===== src/rtl/eth_tx_mac.sv =====
// eth_tx_mac -- GMII-side Ethernet transmit framer (MAC byte clock domain).
//
// Takes a payload byte stream on a valid/ready/last handshake and sends it
// as a GMII frame: 7x 0x55 preamble, 0xD5 SFD, payload, optional zero pad
// up to MIN_FRAME bytes, and a 4-byte CRC-32 FCS (LSB first). It then holds
// tx_en low for IFG_BYTES cycles before the next frame may start.
// If input starves mid-payload, one error byte (tx_en=1, tx_er=1) is sent,
// underflow pulses, and the rest of that frame is drained from the input.
//
// Build option: define ETH_TX_PAD_EN to zero-pad short frames to MIN_FRAME.
//
// Ports:
//   clk, rst        MAC byte clock, asynchronous active-high reset
//   s_data/s_valid/s_last/s_ready   payload stream (transfer = valid&&ready)
//   gmii_txd/gmii_tx_en/gmii_tx_er  registered GMII transmit outputs
//   busy            FSM not in IDLE
//   underflow       registered one-cycle pulse on starvation abort
module eth_tx_mac #(
    parameter int IFG_BYTES = 12,
    parameter int MIN_FRAME = 60
) (
    input  logic       clk,
    input  logic       rst,
    input  logic [7:0] s_data,
    input  logic       s_valid,
    input  logic       s_last,
    output logic       s_ready,
    output logic [7:0] gmii_txd,
    output logic       gmii_tx_en,
    output logic       gmii_tx_er,
    output logic       busy,
    output logic       underflow
);

    typedef enum logic [2:0] {
        S_IDLE, S_PRE, S_SFD, S_DATA, S_FCS, S_DRAIN, S_IFG
`ifdef ETH_TX_PAD_EN
        , S_PAD
`endif
    } state_t;

    state_t      state_q, state_d;
    logic [15:0] cnt_q, cnt_d;      // preamble / FCS / IFG cycle counter
    logic [15:0] len_q, len_d;      // payload+pad byte count, saturating
    logic [31:0] crc_q, crc_d;
    logic [7:0]  txd_q, txd_d;
    logic        en_q, en_d, er_q, er_d, uf_q, uf_d;
    logic [31:0] fcs;

    // Reflected CRC-32 (0xEDB88320), one byte per cycle, LSB first.
    function automatic logic [31:0] crc_next(input logic [31:0] c, input logic [7:0] d);
        logic [31:0] r;
        r = c;
        for (int i = 0; i < 8; i++)
            r = (r[0] ^ d[i]) ? ((r >> 1) ^ 32'hEDB88320) : (r >> 1);
        return r;
    endfunction

    assign s_ready    = (state_q == S_DATA) || (state_q == S_DRAIN);
    assign busy       = (state_q != S_IDLE);
    assign gmii_txd   = txd_q;
    assign gmii_tx_en = en_q;
    assign gmii_tx_er = er_q;
    assign underflow  = uf_q;
    assign fcs        = ~crc_q;

    always_comb begin
        state_d = state_q;
        cnt_d   = cnt_q;
        len_d   = len_q;
        crc_d   = crc_q;
        txd_d   = 8'h00;
        en_d    = 1'b0;
        er_d    = 1'b0;
        uf_d    = 1'b0;
        case (state_q)
            S_IDLE: begin
                if (s_valid) begin
                    state_d = S_PRE;
                    cnt_d   = 16'd0;
                end
            end
            S_PRE: begin
                en_d  = 1'b1;
                txd_d = 8'h55;
                crc_d = 32'hFFFF_FFFF;
                len_d = 16'd0;
                if (cnt_q == 16'd6) begin
                    state_d = S_SFD;
                    cnt_d   = 16'd0;
                end else begin
                    cnt_d = cnt_q + 16'd1;
                end
            end
            S_SFD: begin
                en_d    = 1'b1;
                txd_d   = 8'hD5;
                state_d = S_DATA;
            end
            S_DATA: begin
                en_d = 1'b1;
                if (s_valid) begin
                    txd_d = s_data;
                    crc_d = crc_next(crc_q, s_data);
                    len_d = (len_q == 16'hFFFF) ? len_q : len_q + 16'd1;
                    if (s_last) begin
                        cnt_d   = 16'd0;
                        state_d = S_FCS;
`ifdef ETH_TX_PAD_EN
                        if ((32'(len_q) + 32'd1) < 32'(MIN_FRAME))
                            state_d = S_PAD;
`endif
                    end
                end else begin
                    // Starved mid-frame: poison the frame and drop the rest.
                    er_d    = 1'b1;
                    uf_d    = 1'b1;
                    state_d = S_DRAIN;
                end
            end
`ifdef ETH_TX_PAD_EN
            S_PAD: begin
                en_d  = 1'b1;
                crc_d = crc_next(crc_q, 8'h00);
                len_d = len_q + 16'd1;
                if ((32'(len_q) + 32'd1) >= 32'(MIN_FRAME)) begin
                    state_d = S_FCS;
                    cnt_d   = 16'd0;
                end
            end
`endif
            S_FCS: begin
                en_d = 1'b1;
                case (cnt_q[1:0])
                    2'd0:    txd_d = fcs[7:0];
                    2'd1:    txd_d = fcs[15:8];
                    2'd2:    txd_d = fcs[23:16];
                    default: txd_d = fcs[31:24];
                endcase
                if (cnt_q[1:0] == 2'd3) begin
                    state_d = S_IFG;
                    cnt_d   = 16'd0;
                end else begin
                    cnt_d = cnt_q + 16'd1;
                end
            end
            S_DRAIN: begin
                if (s_valid && s_last) begin
                    state_d = S_IFG;
                    cnt_d   = 16'd0;
                end
            end
            S_IFG: begin
                // Leaving on the last gap cycle gives exactly IFG_BYTES idles.
                if (cnt_q == 16'(IFG_BYTES - 1)) begin
                    state_d = s_valid ? S_PRE : S_IDLE;
                    cnt_d   = 16'd0;
                end else begin
                    cnt_d = cnt_q + 16'd1;
                end
            end
            default: state_d = S_IDLE;
        endcase
    end

    always_ff @(posedge clk or posedge rst) begin
        if (rst) begin
            state_q <= S_IDLE;
            cnt_q   <= 16'd0;
            len_q   <= 16'd0;
            crc_q   <= 32'hFFFF_FFFF;
            txd_q   <= 8'h00;
            en_q    <= 1'b0;
            er_q    <= 1'b0;
            uf_q    <= 1'b0;
        end else begin
            state_q <= state_d;
            cnt_q   <= cnt_d;
            len_q   <= len_d;
            crc_q   <= crc_d;
            txd_q   <= txd_d;
            en_q    <= en_d;
            er_q    <= er_d;
            uf_q    <= uf_d;
        end
    end

endmodule


===== config.mk =====
export PLATFORM = asap7
export DESIGN_NAME = eth_tx_mac
export DESIGN_NICKNAME = d
export VERILOG_FILES = /design/src/rtl/eth_tx_mac.sv
export SDC_FILE = /design/constraint.sdc
export NUM_CORES = 1
export LEC_CHECK = 0
export BUFFER_PORTS_ARGS = -buffer_cell BUFx4_ASAP7_75t_R
export CORE_ASPECT_RATIO = 0.75
export CORE_MARGIN = 1
export CORE_UTILIZATION = 40
export CORNER = TC
export CTS_CLUSTER_DIAMETER = 15
export DETAILED_ROUTE_END_ITERATION = 12
export PLACE_DENSITY = 0.56
export RECOVER_POWER = 50
export SETUP_SLACK_MARGIN = 5.0
export SLEW_MARGIN = 20
export SYNTH_ARGS = -nofsm -noshare
export SYNTH_HDL_FRONTEND = slang
export SYNTH_SLANG_ARGS = --single-unit

===== constraint.sdc =====
# times in ps, capacitances in fF
create_clock -name clk -period 960 [get_ports clk]
set_input_delay 96 -clock clk [delete_from_list [all_inputs] [get_ports clk]]
set_output_delay 96 -clock clk [all_outputs]
set_load 0.5 [all_outputs]

# After elaboration in Yosys (flattened, before gate mapping)
# Cells that the tools add are included.
[op_classes]
addsub = 1
n_mul = 0
div_mod_pow = 0
order_cmp = 0
eq_ne = 19
n_shift = 0
mux = 33
bitwise_logic = 17
n_reduce_logical = 11
[op_table]
columns = ["op", "count"]
rows = [
  ["32-bit two-way mux", 9],
  ["16-bit two-way mux", 7],
  ["13-bit NOT with 14-bit output", 8],
  ["16-bit case mux with 6 select lines", 1],
  ["32-bit case mux with 2 select lines", 1],
  ["32-bit NOT", 1],
  ["8-bit case mux with 4 select lines", 1],
  ["8-bit case mux with 3 select lines", 1],
  ["3-bit two-way mux", 7],
  ["3-bit case mux with 7 select lines", 1],
  ["16-bit by 1-bit adder with 16-bit output, second input constant", 1],
  ["16-bit by 3-bit == test with 1-bit output, second input constant", 1],
  ["16-bit by 4-bit == test with 1-bit output, second input constant", 1],
  ["2-bit inequality test, second input constant", 6],
  ["3-bit == test, second input constant", 3],
  ["8-bit two-way mux", 1],
  ["1-bit XOR", 8],
  ["3-bit by 2-bit == test with 1-bit output, second input constant", 2],
  ["6-bit AND reduction", 1],
  ["6-bit nonzero test", 1],
  ["5-bit AND reduction", 1],
  ["2-bit == test, second input constant", 2],
  ["1-bit two-way mux", 4],
  ["4-bit OR reduction", 1],
  ["other kinds (11)", 11],
]
[word_totals]
reg_bits = 61
latch_bits = 0
ram_bits = 0
rom_bits = 0
wordCells = 87
n_memories = 0

# Logic depth before layout (Yosys ltp)
# Gate-level depths: netlist of the first run.
[depth]
ltp_word = 18
depth_mapped = 8
depth_no_buf = 6

# Least setup slack after synthesis of the first run
# No wires, ideal clock.
[synth_path]
path_type = "input to register"
startpoint = "input port s_data[3]"
endpoint = "register crc_q[19]"
setup_time_ps = 27.7
arrival_ps = 295.3
t_required_ps = 932.3
slack_ps = 636.9
cell_stages = 6
n_path_buf = 0
cell_sequence = "XNOR2x2 > XOR2x2 > XNOR2x2 > XOR2x2 > XNOR2x1 > AOI22x1"
[synth_between]
elab_chain_len = 11
[synth_rtl]
columns = ["item", "line_no", "text"]
rows = [
  ["from (decl)", "24", "input logic [7:0] s_data,"],
  ["1-bit XOR (*)", "55", "r = (r[0] ^ d[i]) ? ((r >> 1) ^ 32'hEDB88320) : (r >> 1);"],
  ["32-bit two-way mux (*) (2 in a row)", "55", ""],
  ["13-bit NOT with 14-bit output (no line)", "--", ""],
  ["32-bit two-way mux (*)", "55", ""],
  ["13-bit NOT with 14-bit output (no line)", "--", ""],
  ["32-bit two-way mux (*)", "55", ""],
  ["13-bit NOT with 14-bit output (no line)", "--", ""],
  ["32-bit two-way mux (*)", "55", ""],
  ["32-bit two-way mux (*)", "102", "if (s_valid) begin"],
  ["32-bit case mux with 2 select lines (*)", "76", "case (state_q)"],
  ["to (signal assigned)", "180", "crc_q <= crc_d;"],
  ["to (decl)", "45", "logic [31:0] crc_q, crc_d;"],
]
# Mark *: on every way between the ends. The rest lies on a longest branch, timed or not. The select of a mux whose other input is x is not followed.
# A chain may end at the register's enable or synchronous reset.

# Final worst setup path of the first run
[layout_path]
startpoint = "register state_q[2]"
endpoint = "register txd_q[0], in the netlist gmii_txd[0]"
[layout_between]
elab_chain_len = 2
[layout_rtl]
columns = ["item", "line_no", "text"]
rows = [
  ["from (decl)", "42", "state_t state_q, state_d;"],
  ["from (signal assigned)", "177", "state_q <= state_d;"],
  ["3-bit == test, or another cell as far along", "76", ""],
  ["8-bit case mux with 4 select lines (*)", "76", ""],
  ["via txd_d[0]", "46", "logic [7:0] txd_q, txd_d;"],
  ["to (signal assigned)", "181", "txd_q <= txd_d;"],
  ["to (decl)", "46", ""],
]
# The timed path passes the listed nets; every way through them passes the cells marked *.

==> results of run 1 <==
==> routing by layer <==
layer  global-route usage  share of wire  vias to the layer above
M1                      -              -                     1361
M2                  0.194           0.48                     2215
M3                  0.121           0.42                      166
M4                 0.0247          0.075                       20
M5                 0.0161          0.017                        0
M6                      0              0                        0
M7                      0              0                        -
==> metrics by stage <==
step           setup slack [ps]  hold slack [ps]  power [mW]  utilization
6_report                    541             57.3       0.593        0.464
5_1_grt                     519             53.4       0.616        0.464
4_1_cts                     535             51.0       0.596        0.464
3_5_place_dp                536             62.8       0.534        0.451
3_3_place_gp                543             62.0       0.533        0.451
2_1_floorplan               577             59.8       0.495            -
==> cell usage in the layout, fill, tap and decap left out, types with 7 or more instances in the layout <==
master and count:
AO21x1 34, XOR2x2 23, NAND2x1 7, OR3x1 14, BUFx4 33, XNOR2x1 9
TIEHIx1 61, AND2x2 24, XNOR2x2 51, INVx1 23, OA21x2 17, NOR2x1 9
AOI22x1 33, AND3x1 8, DFFASRHQNx1 61
==> registers in the layout, indices dropped and copies added (netlist names) <==
signal / cells
cnt_q: 16
crc_q: 32
gmii_tx_en: 1
gmii_txd: 8
state_q: 3
underflow: 1
==> final cells by class <==
type,count,area share
Sequential cell,61,0.348
Clock buffer,13,0.0252
Timing Repair Buffer,27,0.0406
Inverter,24,0.0160
Multi-Input combinational cell,268,0.495
Tap cell,76,0.0333
Clock inverter,2,0.00241
Tie cell,61,0.0401
==> final timing paths <==
kind	from	to	slack, ps	depth (start not counted)
setup / recovery	state_q[2]	gmii_txd[0]	541	6
hold / removal	s_valid	underflow	57	2
setup reg to reg	state_q[2]	gmii_txd[0]	541	6
hold reg to reg	crc_q[2]	crc_q[2]	63	1
max in group asynchronous	rst	crc_q[19]	644	3
min in group asynchronous	rst	underflow	71	2
==> cells by family after synthesis <==
logic type             after synthesis
AO/OA/AOI/OAI                      105
XOR/XNOR                            83
AND/OR/NAND/NOR                     80
flip-flops                          61
buffers and inverters               46
other                                1
==> critical path: cells and delay by family, from the launching register on <==
family / cells / cell delay (ps)
buffers and inverters: 3 / 165
flip-flops: 1 / 106
AND/OR/NAND/NOR: 2 / 62
AO/OA/AOI/OAI: 1 / 49
==> power by group through the flow <==
stage	sequential, mW	clock [mW]	combinational [mW]
2_1_floorplan	0.122	0	0.373
3_3_place_gp	0.136	0	0.398
3_5_place_dp	0.136	0	0.398
4_1_cts	0.134	0.0629	0.399
5_1_grt	0.136	0.0650	0.415
6_report	0.134	0.0612	0.398
==> key figures, run 1 <==
Synth
  • Seq/Total Area, Yosys: 0.393
  • Synthesized area per cell: around 0.16 um2
  • Basic-gate share of the synthesized area counting and, or, nand and nor cells: 0.125
  • Cells after synthesis: approximately 380
  • Xor and xnor fraction of the mapped netlist area: 0.228
  • Most instantiated library cell after synthesis: DFFASRHQNx1
  • Cell area after technology mapping: 58.9 um2
  • Top post-synthesis cells by area: DFFASRHQNx1 (39%), XNOR2x2 (14%), AOI22x1 (8.2%), XOR2x2 (6.3%), AO21x1 (5.0%)
  • Most instantiated flip-flop cell in the synthesis netlist: DFFASRHQNx1
  • Most frequent cells after synthesis: DFFASRHQNx1 (61), XNOR2x2 (51), AO21x1 (34), AOI22x1 (33), AND2x2 (24)
  • Synth top area share: 0.393
  • Number of warnings printed during yosys synthesis: 1
  • Fraction of the mapped netlist area in compound gates: 0.206
  • Synthesized flop and latch total: slightly above 60
  • Library cell with the largest summed area after synthesis: DFFASRHQNx1
  • Share of flip-flops with an asynchronous set or reset after synthesis: 1.00
  • Main combinational cell family by area after synthesis: XOR/XNOR gates
  • Fraction of the mapped netlist area in adder cells: 0
  • Cell variety after synth: 35

Final layout
  • Post-synthesis to final-layout area growth: 12.9%
  • Final standard cell count with taps included and fillers excluded: about 530
  • Nets: between 400 and 500
  • Filler Cell Count: just over 700
  • Multi-input gate area in the final layout: 32.9 um2
  • Final design instance area without fill: around 67 um2
  • Share of final-layout standard cells stronger than drive strength 1: 0.375
  • Reg area: approximately 23 um2
  • Antenna cell count: 0

STA
  • Unrepaired setup endpoints after global routing: false
  • Final clock period utilization by the worst path: 0.436
  • Number of endpoints failing setup at the final stage: 0
  • Final min period: 419 ps
  • Maximum clock skew at final layout: roughly 4.6 ps
  • Number of max-slew violations in the final report: 0
  • Transition time at the pin with the least slew margin: 266 ps
  • Count of endpoints failing hold in the final timing report: 0
  • Worst slew slack as a fraction of its limit: 0.170
  • Max Clk Rate: around 2400 MHz
  • Final TNS setup: 0 ps

GRT
  • Largest net degree at the start of global routing: 48
  • Global-route wire length before repair: between 1500 and 2000 um
  • Total GRT Usage: 0.0724
  • GRT overflow: 0
  • Number of global-route vias before repair: roughly 3300

Die
  • Die Footprint: 200 um2
  • Initial core utilization: 0.410
  • Die width: roughly 16 um
  • Floorplan Core Area: 143 um2
  • Vertical extent of the die: 12.5 um
  • Total I/O pin count: 25
  • Number of rows created at floorplan: 38

Power
  • Clk network pwr share: 0.103
  • Share of total power consumed by net switching: 0.411
  • Internal Pwr Total: roughly 350 uW
  • Power share of the combinational group: 0.671
  • Part of the total power dissipated in sequential elements: 0.226
  • Power density over cell area: about 8900 nW/um2
  • Peak supply drop: 2.35 mV
  • Reported net switching power: 244 uW
  • Leakage power total: a little under 50 nW

Worst setup path
  • CP Class: reg2reg
  • Critical Path Fanout Max: 38
  • Maximum single-stage delay on the critical path: 106 ps
  • Slowest-stage cell, CP: DFFASRHQNx1
  • Worst EP required: just over 1000 ps
  • Cell-by-cell listing of the critical path: INVx1 > OR3x1 > BUFx3 > NOR2x1 > BUFx3 > AO221x1
  • Critical Path Source Type: flip-flop
  • Arrival time of data at the critical path endpoint: 465 ps
  • Endpoint kind of the worst setup timing path: flip-flop
  • Cell mode on critical path: BUFx3

Routing
  • Number of nets with antenna violations after routing: 0
  • Total DRC errors in the routed layout: 0
  • Routed length on M4: between 80 and 90 um
  • Detailed-route vias per instance: slightly above 7
  • Routed vias: around 3800
  • Wire length on M3: approximately 480 um
  • Routed length per placed instance: approximately 2.1 um
  • WL M2: roughly 550 um
  • Drt pass-1 iters: 3
  • Initial drt markers: 53
  • Total wirelength of the detailed-routed design: around 1100 um

Clock network
  • Total CTS buffers: 9
  • H-tree levels: 3
  • Setup Buffers After CTS: 0
  • Clock latency of the later-clocked register in the worst-skew pair: ~63 ps
  • Post_cts resized: 0
  • Number of buffers on the longest clock path: 2
  • Master cell of the clock root buffer: BUFx4
  • Count of hold buffers inserted by post-cts repair: 0
  • Sink count of the clock tree: just over 60
  • Clock transition at the registers of the reported paths: 21 ps
  • TritonCTS clock tree: done

Placement
  • Port-buffer cells: 24
  • Last weighted congestion value of the routability-driven placer: 0.561
  • Placed Instance Area: 64.7 um2
  • HPWL after detailed placement: 779 um
  • Total placed cells including tap cells: roughly 520

Run
  • Number of max-cap violations: 0

Outcome
  • Run status: finished, final reports clean

Min path
  • Min-delay worst type: in2reg
No activity file was read; power rests on OpenSTA's default activity.
==> inputs of run 2 (changes only) <==
ABC_AREA = 1   (was default)
clock period = 400 ps   (was 960 ps; I/O delays follow)
==> key figures, run 2 <==
Outcome
  • Run status: finished, final reports clean

STA
  • Final min period: approximately 330 ps
  • Count of endpoints failing hold in the final timing report: 0
  • Number of max-slew violations in the final report: 0
  • Final-layout worst hold slack: about 4.3 ps
  • Transition time at the pin with the least slew margin: 261 ps
  • Max Clk Rate: 3000 MHz
  • Maximum clock skew at final layout: between 4 and 5 ps
  • Final TNS setup: 0 ps
  • Worst slew slack as a fraction of its limit: 0.184
  • Number of endpoints failing setup at the final stage: 0
  • Crit path setup slack, layout: about 67 ps
  • Final clock period utilization by the worst path: 0.833
  • Unrepaired setup endpoints after global routing: false

Worst setup path
  • Cell-by-cell listing of the critical path: INVx4 > NOR2x1 > AND2x2 > NAND2x1 > OAI21x1 > NAND2x2 > INVx2 > OR3x1 > NAND2x1
  • Critical Path Source Type: flip-flop
  • Worst EP required: between 400 and 500 ps
  • CP Class: reg2reg
  • Endpoint kind of the worst setup timing path: flip-flop
  • Arrival time of data at the critical path endpoint: about 380 ps
  • Slowest-stage cell, CP: DFFASRHQNx1
  • Critical Path Fanout Max: 10
  • Cell mode on critical path: NAND2x1
  • Sum of buffers and inverters on the critical path: 2
  • Top Family by Delay on Critical Path: simple AND/OR/NAND/NOR gates
  • Flop2flop setup slack: 67 ps
  • Maximum single-stage delay on the critical path: slightly below 100 ps

GRT
  • Number of global-route vias before repair: ~3700
  • Total GRT Usage: 0.0801
  • Largest net degree at the start of global routing: 44
  • Global-route wire length before repair: a little over 2000 um
  • GRT overflow: 0

Die
  • Die Footprint: ~210 um2
  • Initial core utilization: 0.404
  • Floorplan Core Area: 156 um2
  • Total I/O pin count: 25
  • Die width: between 15 and 20 um
  • Number of rows created at floorplan: 40
  • Vertical extent of the die: about 13 um

Routing
  • Drt pass-1 iters: 3
  • WL M2: around 660 um
  • Total wirelength of the detailed-routed design: 1340 um
  • Uppermost routed layer: M5
  • Total DRC errors in the routed layout: 0
  • Detailed-route vias per instance: roughly 7.0
  • Number of nets with antenna violations after routing: 0
  • Wire length on M3: ~570 um
  • Routed length on M4: 95 um
  • Routed length per placed instance: between 2 and 2.5 um
  • Initial drt markers: just over 60
  • Routed vias: around 4300

Final layout
  • Filler Cell Count: about 760
  • Largest register by flop count: crc_q
  • Fraction of the core area covered by cells at the end of the flow: 0.460
  • Largest register FFs: 32
  • Nets: 536
  • Multi-input gate area in the final layout: between 30 and 40 um2
  • Highest-count cells in the layout ignoring fill and taps: DFFASRHQNx1 (61), TIEHIx1 (61), XOR2x2 (58), INVx1 (46), NAND2x1 (43)
  • Reg area: approximately 23 um2
  • Final standard cell count with taps included and fillers excluded: 609
  • Antenna cell count: 0
  • Share of final-layout standard cells stronger than drive strength 1: 0.316
  • Post-synthesis to final-layout area growth: 13.8%

Placement
  • HPWL after detailed placement: about 1000 um
  • Place WS: around 65 ps
  • Total placed cells including tap cells: 592
  • Port-buffer cells: 24
  • Last weighted congestion value of the routability-driven placer: about 0.55

Synth
  • Most instantiated library cell after synthesis: DFFASRHQNx1
  • Library cell with the largest summed area after synthesis: DFFASRHQNx1
  • Seq/Total Area, Yosys: 0.366
  • Number of warnings printed during yosys synthesis: 1
  • Cell area after technology mapping: between 60 and 70 um2
  • Synthesized area per cell: approximately 0.15 um2
  • Cells after synthesis: 435
  • Share of flip-flops with an asynchronous set or reset after synthesis: 1.00
  • Cell variety after synth: 32
  • Most instantiated flip-flop cell in the synthesis netlist: DFFASRHQNx1
  • Synth top area share: 0.366
  • Most frequent cells after synthesis: DFFASRHQNx1 (61), XOR2x2 (58), INVx1 (46), NAND2x1 (43), OA21x2 (29)
  • Top post-synthesis cells by area: DFFASRHQNx1 (37%), XOR2x2 (15%), NAND2x1 (6.0%), AOI22x1 (5.3%), OA21x2 (4.7%)
  • Synthesized flop and latch total: just over 60

Clock network
  • TritonCTS clock tree: done
  • Total CTS buffers: 9
  • Master cell of the clock root buffer: BUFx4
  • Sink count of the clock tree: between 60 and 70
  • H-tree levels: 3
  • Clock latency of the later-clocked register in the worst-skew pair: about 64 ps
  • Post_cts resized: 0
  • Clock transition at the registers of the reported paths: between 20 and 25 ps
  • Number of buffers on the longest clock path: 2

Power
  • Power density over cell area: between 15000 and 20000 nW/um2
  • Leakage power total: 53.4 nW
  • Peak supply drop: between 5 and 6 mV

Min path
  • Min-delay worst type: in2reg

Run
  • Number of max-cap violations: 0
==> run 2: path summary, 6_finish.rpt <==
kind	start	end	depth (start not counted)
min in group asynchronous	rst	cnt_q[2]	2
max in group asynchronous	rst	crc_q[0]	3
setup / recovery	cnt_q[0]	cnt_q[4]	9
setup reg to reg	cnt_q[0]	cnt_q[4]	9
hold reg to reg	cnt_q[13]	cnt_q[13]	1
hold / removal	s_data[3]	gmii_txd[3]	2
==> run 2: logic make-up after synthesis <==
family	count (synthesis)	share of synthesized area
simple gates	123	0.179
xor+xnor	70	0.179
other cells	1	0.000692
buf+inv	66	0.0577
flops	61	0.366
compound gates	114	0.218
==> run 2: timing repair <==
item                      in CTS  in global routing
hold buffers                   1                  0
hold endpoints to repair       1                  0
setup buffers                  0                  0
==> run 2: worst reg2reg max path: stages, from the launching register on <==
cell and delay, ps:
DFFASRHQNx1 98, INVx4 31, NOR2x1 29, AND2x2 33, NAND2x1 14, OAI21x1 14, NAND2x2 29, INVx2 23
OR3x1 34, NAND2x1 12
==> run 2: layout make-up <==
| cell class | count | share of cell area |
|---|---|---|
| sequential | 61 | 0.322 |
| inverter | 51 | 0.0324 |
| timing repair buffer | 33 | 0.0446 |
| tie | 61 | 0.0371 |
| clock inverter | 2 | 0.00203 |
| tap | 80 | 0.0324 |
| multi-input combinational | 307 | 0.506 |
| clock buffer | 14 | 0.0243 |
==> run 2: power by group <==
group | internal (mW) | total [mW] | switching (mW)
Combinational | 0.414 | 0.881 | 0.467
Clock | 0.0820 | 0.151 | 0.0689
Sequential | 0.239 | 0.305 | 0.0662
==> run 2: layer usage <==
metal | vias to the layer above | track usage
M3 | 200 | 0.134
M6 | 0 | 0
M1 | 1570 | -
M4 | 22 | 0.0237
M5 | 0 | 0.0174
M7 | - | 0
M2 | 2492 | 0.221
==> run 2: stage by stage <==
| step | instance area (um2) | power, mW |
|---|---|---|
| final | 71.9 | 1.34 |
| after global routing | 71.9 | 1.39 |
| after CTS | 72.0 | 1.34 |
| after detailed placement | 70.0 | 1.19 |
| after global placement | 70.0 | 1.19 |
| after floorplan | 65.8 | 1.08 |
